File: config.mk
export PLATFORM = asap7
export DESIGN_NAME = fwd_hazard_unit
export DESIGN_NICKNAME = d
export VERILOG_FILES = /design/src/rtl/cpu_pkg.sv /design/src/rtl/fwd_sel.sv /design/src/rtl/fwd_hazard_unit.sv
export SDC_FILE = /design/constraint.sdc
export NUM_CORES = 1
export LEC_CHECK = 0
export ABC_AREA = 0
export ABC_CLOCK_PERIOD_IN_PS = 265
export BUFFER_PORTS_ARGS = -buffer_cell BUFx2_ASAP7_75t_R
export CAP_MARGIN = 20
export CORE_MARGIN = 0.5
export CORE_UTILIZATION = 40
export CORNER = TC
export CTS_CLUSTER_SIZE = 40
export DETAILED_ROUTE_END_ITERATION = 8
export PLACE_DENSITY = 0.64
export SKIP_LAST_GASP = 1
export SYNTH_ARGS = -nofsm -noshare
export SYNTH_HDL_FRONTEND = slang
export SYNTH_SLANG_ARGS = --single-unit
File: constraint.sdc
# times in ps, capacitances in fF
create_clock -name clk_i -period 265 [get_ports clk_i]
set_clock_uncertainty 5 [all_clocks]
set_input_delay 53 -clock clk_i [delete_from_list [all_inputs] [get_ports clk_i]]
set_output_delay 53 -clock clk_i [all_outputs]
set_load 2 [all_outputs]
File: src/rtl/cpu_pkg.sv
// cpu_pkg: forwarding select encodings, register address width and shadow-stage types
package cpu_pkg;
   localparam int REG_AW = 5;
   localparam logic [1:0] FWD_RF  = 2'b00;
   localparam logic [1:0] FWD_WB  = 2'b01;
   localparam logic [1:0] FWD_MEM = 2'b10;
   typedef struct packed {
      logic              valid;
      logic [REG_AW-1:0] rd;
      logic              regwrite;
   } stage_t;
   typedef struct packed {
      logic              valid;
      logic [REG_AW-1:0] rs;
      logic [REG_AW-1:0] rt;
      logic [REG_AW-1:0] rd;
      logic              regwrite;
      logic              memread;
   } idex_t;
endpackage

File: src/rtl/fwd_sel.sv
// fwd_sel: per-operand forwarding select; the youngest producer (EX/MEM) wins, r0 never forwards
module fwd_sel
   import cpu_pkg::*;
(
   input  logic              idex_valid_i,
   input  logic [REG_AW-1:0] src_i,
   input  logic              mem_valid_i,
   input  logic [REG_AW-1:0] mem_rd_i,
   input  logic              mem_we_i,
   input  logic              wb_valid_i,
   input  logic [REG_AW-1:0] wb_rd_i,
   input  logic              wb_we_i,
   output logic [1:0]        sel_o
);
   logic mem_hit, wb_hit;
   always_comb begin
      mem_hit = mem_valid_i & mem_we_i & (mem_rd_i != '0) & (mem_rd_i == src_i);
      wb_hit  = wb_valid_i & wb_we_i & (wb_rd_i != '0) & (wb_rd_i == src_i);
      sel_o   = !idex_valid_i ? FWD_RF : mem_hit ? FWD_MEM : wb_hit ? FWD_WB : FWD_RF;
   end
endmodule

File: src/rtl/fwd_hazard_unit.sv
// fwd_hazard_unit: shadows ID/EX, EX/MEM, MEM/WB destinations to drive EX forwarding selects,
// the load-use stall request and a saturating stall counter.
module fwd_hazard_unit
   import cpu_pkg::*;
#(
   parameter int CNT_W = 16
) (
   input  logic              clk_i,
   input  logic              rst_i,
   input  logic              id_valid_i,
   input  logic [REG_AW-1:0] id_rs_i,
   input  logic [REG_AW-1:0] id_rt_i,
   input  logic [REG_AW-1:0] id_rd_i,
   input  logic              id_regwrite_i,
   input  logic              id_memread_i,
   input  logic              flush_i,
   output logic [1:0]        fwd_a_o,
   output logic [1:0]        fwd_b_o,
   output logic              stall_o,
   output logic [CNT_W-1:0]  stall_cnt_o
);
   idex_t             idex_q, idex_d;
   stage_t            exmem_q, exmem_d, memwb_q, memwb_d;
   logic [CNT_W-1:0]  cnt_q, cnt_d;
   always_comb begin
      stall_o = id_valid_i & idex_q.valid & idex_q.memread & (idex_q.rd != '0) &
                ((idex_q.rd == id_rs_i) | (idex_q.rd == id_rt_i));
      // a flushed or stalled slot becomes a fully cleared bubble
      idex_d  = (stall_o | flush_i) ? '0 :
                '{id_valid_i, id_rs_i, id_rt_i, id_rd_i, id_regwrite_i, id_memread_i};
      exmem_d = '{idex_q.valid, idex_q.rd, idex_q.regwrite};
      memwb_d = exmem_q;
      cnt_d   = (stall_o & ~flush_i & ~&cnt_q) ? cnt_q + 1'b1 : cnt_q;
   end
   always_ff @(posedge clk_i or posedge rst_i) begin
      if (rst_i) begin
         idex_q  <= '0;
         exmem_q <= '0;
         memwb_q <= '0;
         cnt_q   <= '0;
      end else begin
         idex_q  <= idex_d;
         exmem_q <= exmem_d;
         memwb_q <= memwb_d;
         cnt_q   <= cnt_d;
      end
   end
   assign stall_cnt_o = cnt_q;
   fwd_sel u_sel_a (
      .idex_valid_i(idex_q.valid), .src_i(idex_q.rs),
      .mem_valid_i(exmem_q.valid), .mem_rd_i(exmem_q.rd), .mem_we_i(exmem_q.regwrite),
      .wb_valid_i(memwb_q.valid), .wb_rd_i(memwb_q.rd), .wb_we_i(memwb_q.regwrite),
      .sel_o(fwd_a_o)
   );
   fwd_sel u_sel_b (
      .idex_valid_i(idex_q.valid), .src_i(idex_q.rt),
      .mem_valid_i(exmem_q.valid), .mem_rd_i(exmem_q.rd), .mem_we_i(exmem_q.regwrite),
      .wb_valid_i(memwb_q.valid), .wb_rd_i(memwb_q.rd), .wb_we_i(memwb_q.regwrite),
      .sel_o(fwd_b_o)
   );
endmodule

==> results of run 1 <==
==> power by group through the flow <==
stage	registers, W	logic [W]	clock network, W
global route	0.000158	0.0000732	0.000112
global placement	0.000162	0.0000652	0
finish	0.000157	0.0000695	0.000105
floorplan	0.000163	0.0000447	0
CTS	0.000157	0.0000680	0.000107
detailed placement	0.000163	0.0000655	0
==> kinds of logic (layout without fill, tap and decap cells) <==
logic type                after synthesis  after routing  synth area share, %
AOI/OAI and AO/OA                       4              5                1.236
xor gates and xnor gates               43             43                20.62
buffers and inverters                  36            130                5.156
DFF                                    48             48                53.17
other                                   1             48               0.1278
and+or+nand+nor                        70             71                19.68
==> state kept, by name, summed over array words and instances, names as in the netlist <==
register / count
exmem_d: 7
exmem_q: 7
idex_q: 11
memwb_q: 7
stall_cnt_o: 16
==> layer usage <==
metal,up-vias,track usage (%)
M6,0,0
M2,1194,16.72
M1,874,-
M4,27,1.794
M7,-,0
M3,108,14.05
M5,0,2.563
==> metrics by stage <==
step | TNS [ps] | area [sq um] | hold WS [ps] | util, % | worst slack (ps)
after floorplan | -616.4 | 37.03 | 41.63 | - | -38.54
after global placement | -931.6 | 44.70 | 44.40 | 53.04 | -46.72
after detailed placement | -1028 | 44.70 | 44.11 | 53.04 | -48.17
after CTS | -1486 | 46.03 | 1.555 | 54.62 | -81.97
after global routing | -1709 | 46.90 | 0.2284 | 55.66 | -88.62
final | -1489 | 46.90 | 3.197 | 55.66 | -79.01
==> worst paths after layout <==
path / slack, ps / start / endpoint / cells after the start
setup / recovery: -79 / exmem_d[1] / stall_o / 5
hold / removal: 3 / rst_i / stall_cnt_o[2] / 2
setup reg to reg: -60 / exmem_d[4] / stall_cnt_o[5] / 6
hold reg to reg: 37 / exmem_d[0] / exmem_q[0] / 1
max in group asynchronous: 169 / rst_i / idex_q[13] / 3
min in group clk_i: 5 / id_rs_i[2] / idex_q[14] / 2
==> cell usage in the layout (no fill, tap or decap), types with 6 or more instances in the layout <==
cell type / synthesis / layout
AND2x2: 20 / 9
AND2x4: 0 / 11
BUFx2: 0 / 48
BUFx3: 2 / 43
DFFASRHQNx1: 48 / 48
INVx1: 33 / 32
OR3x1: 14 / 14
OR4x1: 14 / 14
OR5x1: 7 / 6
TIEHIx1: 1 / 48
XNOR2x1: 11 / 11
XNOR2x2: 22 / 22
XOR2x2: 10 / 10
==> layout make-up <==
cell class / instances / area [sq um] / share of cell area [%]
clock buffers: 6 / 0.5395 / 1.150
clock inverters: 2 / 0.1750 / 0.3730
inverters: 33 / 1.458 / 3.108
multi-input cells: 119 / 15.12 / 32.24
flip-flops and latches: 48 / 18.20 / 38.79
well taps: 68 / 1.983 / 4.228
tie cells: 48 / 2.100 / 4.476
repair buffers: 89 / 7.334 / 15.64
==> repair_timing <==
item,CTS,global route
cloned,1,1
pin swaps,13,7
resized for setup,7,4
setup buffers,4,2
endpoints found under the setup margin,39,40
hold buffers,0,7
hold endpoints to repair,0,7
==> synthesized netlist by cell type <==
cell type    count
BUFx6f           1
NOR2x1           5
AO21x2           1
OAI21x1          1
OR4x1           14
XOR2x2          10
NOR2x2           1
NAND2x1          1
OA21x2           2
AND4x1           4
AND5x1           3
AND2x2          20
XNOR2x2         22
TIEHIx1          1
OR5x1            7
OR3x1           14
DFFASRHQNx1     48
INVx1           33
OR2x2            1
BUFx3            2
XNOR2x1         11
==> worst register-to-register path, delay by kind of cell, from the launching register on <==
family,cells,stage delay [ps]
AO/OA/AOI/OAI,1,43
XOR/XNOR,1,30
flip-flops,1,77
buffers and inverters,1,27
AND/OR/NAND/NOR,3,129
==> results.json, run 1 <==
{
  "crit_path_start_kind": "register",
  "fin_nets": 365,
  "p_clk_share_pct": 31.6,
  "grt_usage_pct": 7.144,
  "tightest_slew_ps": 100.5,
  "syn_area_sq_um": 34.22,
  "period_share_pct": 129.8,
  "worst_hold_path_type": "input pin to asynchronous set/reset pin",
  "routed_wl_microns": 555,
  "rsz0062_at_grt": "yes",
  "drc": 0,
  "yosys_register_bits": 48,
  "wl_per_cell_microns": 1.344,
  "setup_ws_ps": -79.01,
  "rows": 34,
  "p_switching_w": 0.0001044,
  "cts_buffers": 5,
  "path_clk_slew_ps": 45,
  "drive_gt1_share_pct": 45.80,
  "hold_violations": 0,
  "synthToLayoutAreaGrowth_pct": 37.07,
  "path_delay_family": "simple AND/OR/NAND/NOR gates",
  "outcome": "finished, violations left",
  "power_leakage_nw": 35.45,
  "detailedRoute.firstIterationViolations": 12,
  "io_pins": 42,
  "start_util_pct": 40.61,
  "max_cap_violations": 0,
  "htree_levels": 2,
  "final.min_clock_period_ps": 344.0,
  "synth.top_cell.area_share_pct": 53.17,
  "die_area_sq_um": 105.0,
  "die_y_microns": 10.25,
  "slowest_stage": "DFFASRHQNx1",
  "yosysTopAreaCell": "DFFASRHQNx1",
  "yosys_warnings": 1,
  "insertedDiodeCount": 0,
  "cts.path.max_buffers": 2,
  "die_x_microns": 10.25,
  "p_total_w": 0.0003312,
  "syn_area_per_cell_sq_um": 0.1694,
  "violations": "setup timing",
  "synthTopCellsByArea": "DFFASRHQNx1 53%, XNOR2x2 10%, XNOR2x1 5.6%, AND2x2 5.1%, XOR2x2 4.7%",
  "slew-limit-headroom_pct": 68.60,
  "path_class": "register to output pin",
  "coreArea_sq_um": 84.27,
  "stdcell_count": 413,
  "critPathCaptureType": "output pin",
  "final_antenna_net_count": 0,
  "seq_area_frac_synth_pct": 53.17,
  "port_buffers": 41,
  "place_hpwl_microns": 439,
  "grt_max_degree": 27,
  "pwr-share-seq_pct": 47.4,
  "ir_drop_mv": 2.170,
  "dpl.cell_count": 390,
  "vias_per_cell": 5.334,
  "syn_inst": 202,
  "setup_viol": 39,
  "path_cells": "XNOR2x2 > OR5x1 > AND2x4 > NOR2x1 > BUFx2",
  "required_ps": 207,
  "swShare_pct": 31.51,
  "cts_tree": "built",
  "top_layer_used": "M5",
  "wl_m4_microns": 34,
  "cts_sinks": 48,
  "insertion_delay_ps": 57,
  "route.m3.wl_microns": 281,
  "crit_arrival_ps": 286,
  "fillers": 452,
  "grt_pass1_vias": 2153,
  "yosysUniqueCellTypes": 21,
  "worst-path-buf-inv": 1,
  "p_per_area_nw_per_um2": 7062,
  "timing.fmax_ghz": 2.907,
  "path_max_fanout": 4,
  "slew_violations": 0,
  "internal_power_w": 0.0002268,
  "clockRootBuffer": "BUFx2",
  "gr-total-overflow": 0,
  "vias": 2203,
  "dr.pass1.iters": 3,
  "critPathMaxStageDelay_ps": 79,
  "wl_m2_microns": 219,
  "grt_pass1_wl_microns": 947,
  "combPwrFrac_pct": 21.0,
  "globalplace.congestion": 0.5461
}
Power figures use the tool's default switching activity.
==> inputs of run 2 (changes only) <==
--- a/config.mk
+++ b/config.mk
@@ -12,6 +12,7 @@
 export CORE_MARGIN = 0.5
 export CORE_UTILIZATION = 40
 export CORNER = TC
+export CTS_BUF_LIST = BUFx4_ASAP7_75t_R BUFx8_ASAP7_75t_R
 export CTS_CLUSTER_SIZE = 40
 export DETAILED_ROUTE_END_ITERATION = 8
 export PLACE_DENSITY = 0.64
==> run 2 against run 1 <==
  * The flow still finishes with violations (setup timing)
  * Power grew 4.5%
  * Design area shrank 1.1%
  * Count of clock-buffer cells in the layout did not move
  * Flip-flop and latch count is the same
  * Critical path depth unchanged
  * Via count down 3.2%
  * Utilization shrank 0.62 points
  * Worst setup slack improved by 4.2 ps
  * Critical endpoint unchanged
  * Largest cell class unchanged
  * Highest routed layer unchanged
==> results.json, run 2 (synthesis results as in run 1) <==
{
  "outcome": "finished, violations left",
  "violations": "setup timing",
  "tightest_slew_ps": 99.91,
  "grt_usage_pct": 7.194,
  "whs_path_depth": 2,
  "worst_hold_path_type": "input pin to register",
  "final_core_util_pct": 55.03,
  "timing.fmax_ghz": 2.943,
  "cts.path.max_buffers": 2,
  "tns_ps": -1746,
  "cts_tree": "built",
  "synthToLayoutAreaGrowth_pct": 35.54,
  "routed_wl_microns": 547,
  "slew-limit-headroom_pct": 68.78,
  "critPathCaptureType": "output pin",
  "crit_path_start_kind": "register",
  "wl_m4_microns": 31,
  "route.m3.wl_microns": 277,
  "final_cell_mix": "48 x DFFASRHQNx1, 48 x TIEHIx1, 43 x BUFx3",
  "globalplace.congestion": 0.5461,
  "fin_nets": 357,
  "place_hpwl_microns": 439,
  "setup_viol": 39,
  "ir_drop_mv": 2.210,
  "wl_m2_microns": 219,
  "crit_arrival_ps": 282,
  "period_share_pct": 128.2,
  "path_clk_slew_ps": 26,
  "die_x_microns": 10.25,
  "p_clk_share_pct": 34.7,
  "setup_ws_ps": -74.83,
  "crit_cells": 5,
  "path_class": "register to output pin",
  "max_cap_violations": 0,
  "die_area_sq_um": 105.0,
  "vias_per_cell": 5.264,
  "slew_violations": 0,
  "drc": 0,
  "swShare_pct": 30.27,
  "coreArea_sq_um": 84.27,
  "start_util_pct": 40.61,
  "hold_violations": 0,
  "grt_pass1_wl_microns": 950,
  "use_m3_pct": 14.23,
  "grt_max_degree": 27,
  "clockRootBuffer": "BUFx4",
  "p_switching_w": 0.0001048,
  "internal_power_w": 0.0002414,
  "m4_usage_pct": 2.033,
  "insertedDiodeCount": 0,
  "path_cells": "XNOR2x2 > OR5x1 > AND2x4 > NOR2x1 > BUFx3",
  "path_max_fanout": 4,
  "largest_reg_flops": 16,
  "grt_pass1_vias": 2146,
  "path_delay_family": "simple AND/OR/NAND/NOR gates",
  "worst-path-buf-inv": 1,
  "ctsHoldBuffers": 0,
  "globalRoute.busiestLayer": "M2",
  "reg2regPathDepth": 6,
  "htree_levels": 2,
  "pwr-share-seq_pct": 45.6,
  "die_y_microns": 10.25,
  "required_ps": 207,
  "cts_buffers": 5,
  "wl_per_cell_microns": 1.351,
  "cts_sinks": 48,
  "dr.pass1.iters": 3,
  "vias": 2132,
  "rows": 34,
  "combPwrFrac_pct": 19.7,
  "port_buffers": 41,
  "detailedRoute.firstIterationViolations": 17,
  "m2_usage_pct": 16.65,
  "drive_gt1_share_pct": 44.21,
  "final.min_clock_period_ps": 339.8,
  "critPathMaxStageDelay_ps": 75,
  "p_per_area_nw_per_um2": 7466,
  "insertion_delay_ps": 58,
  "slowest_stage": "DFFASRHQNx1",
  "power_leakage_nw": 35.09,
  "rsz0062_at_grt": "yes",
  "gr-total-overflow": 0,
  "io_pins": 42,
  "final_antenna_net_count": 0
}
run 2: changes by cell type in the layout (fill, tap and decap cells not counted), sizes merged:
cell and change:
BUF -7, NOR2 -1
run 2: metal layers:
metal / vias to the layer above / share of wire, %
M3: 97 / 51
M2: 1153 / 40
M1: 856 / -
M5: 0 / 3.5
M6: 0 / 0
M7: - / 0
M4: 26 / 5.7
run 2: worst paths after layout:
| path | start | slack (ps) | end |
|---|---|---|---|
| max reg2reg | exmem_d[4] | -57 | stall_cnt_o[5] |
| min | id_rd_i[2] | 6 | exmem_d[3] |
| min reg2reg | exmem_d[0] | 40 | exmem_q[0] |
| max | exmem_d[5] | -75 | stall_o |
| min in group asynchronous | rst_i | 6 | stall_cnt_o[2] |
| max in group asynchronous | rst_i | 171 | idex_q[13] |
run 2: cell type report:
type,count,area [sq um]
clock buffers,6,0.6853
clock inverters,2,0.1750
fillers,450,37.89
inverters,33,1.458
multi-input cells,118,14.96
flip-flops and latches,48,18.20
well taps,68,1.983
tie cells,48,2.100
repair buffers,82,6.823
run 2: through the flow:
step	setup slack, ps	power (W)	hold WS [ps]	instances	instance area (sq um)
after floorplan	-38.54	0.0002074	41.63	249	37.03
after global placement	-46.72	0.0002274	44.40	390	44.70
after detailed placement	-48.17	0.0002281	44.11	390	44.70
after CTS	-78.05	0.0003477	5.643	403	46.06
after global routing	-82.53	0.0003578	3.857	405	46.38
final	-74.83	0.0003463	5.567	405	46.38
run 2: timing repair:
item | 4_1_cts | 5_1_grt
setup endpoints to repair | 39 | 39
setup buffers | 4 | 2
gates resized for setup | 3 | 5
cloned | 1 | 0
pin swaps | 7 | 11
run 2: power groups by stage:
stage	Clock, W	Combinational [W]	Sequential, W
floorplan	0	0.0000447	0.000163
global placement	0	0.0000652	0.000162
detailed placement	0	0.0000655	0.000163
CTS	0.000122	0.0000674	0.000158
global route	0.000128	0.0000719	0.000158
finish	0.000120	0.0000682	0.000158
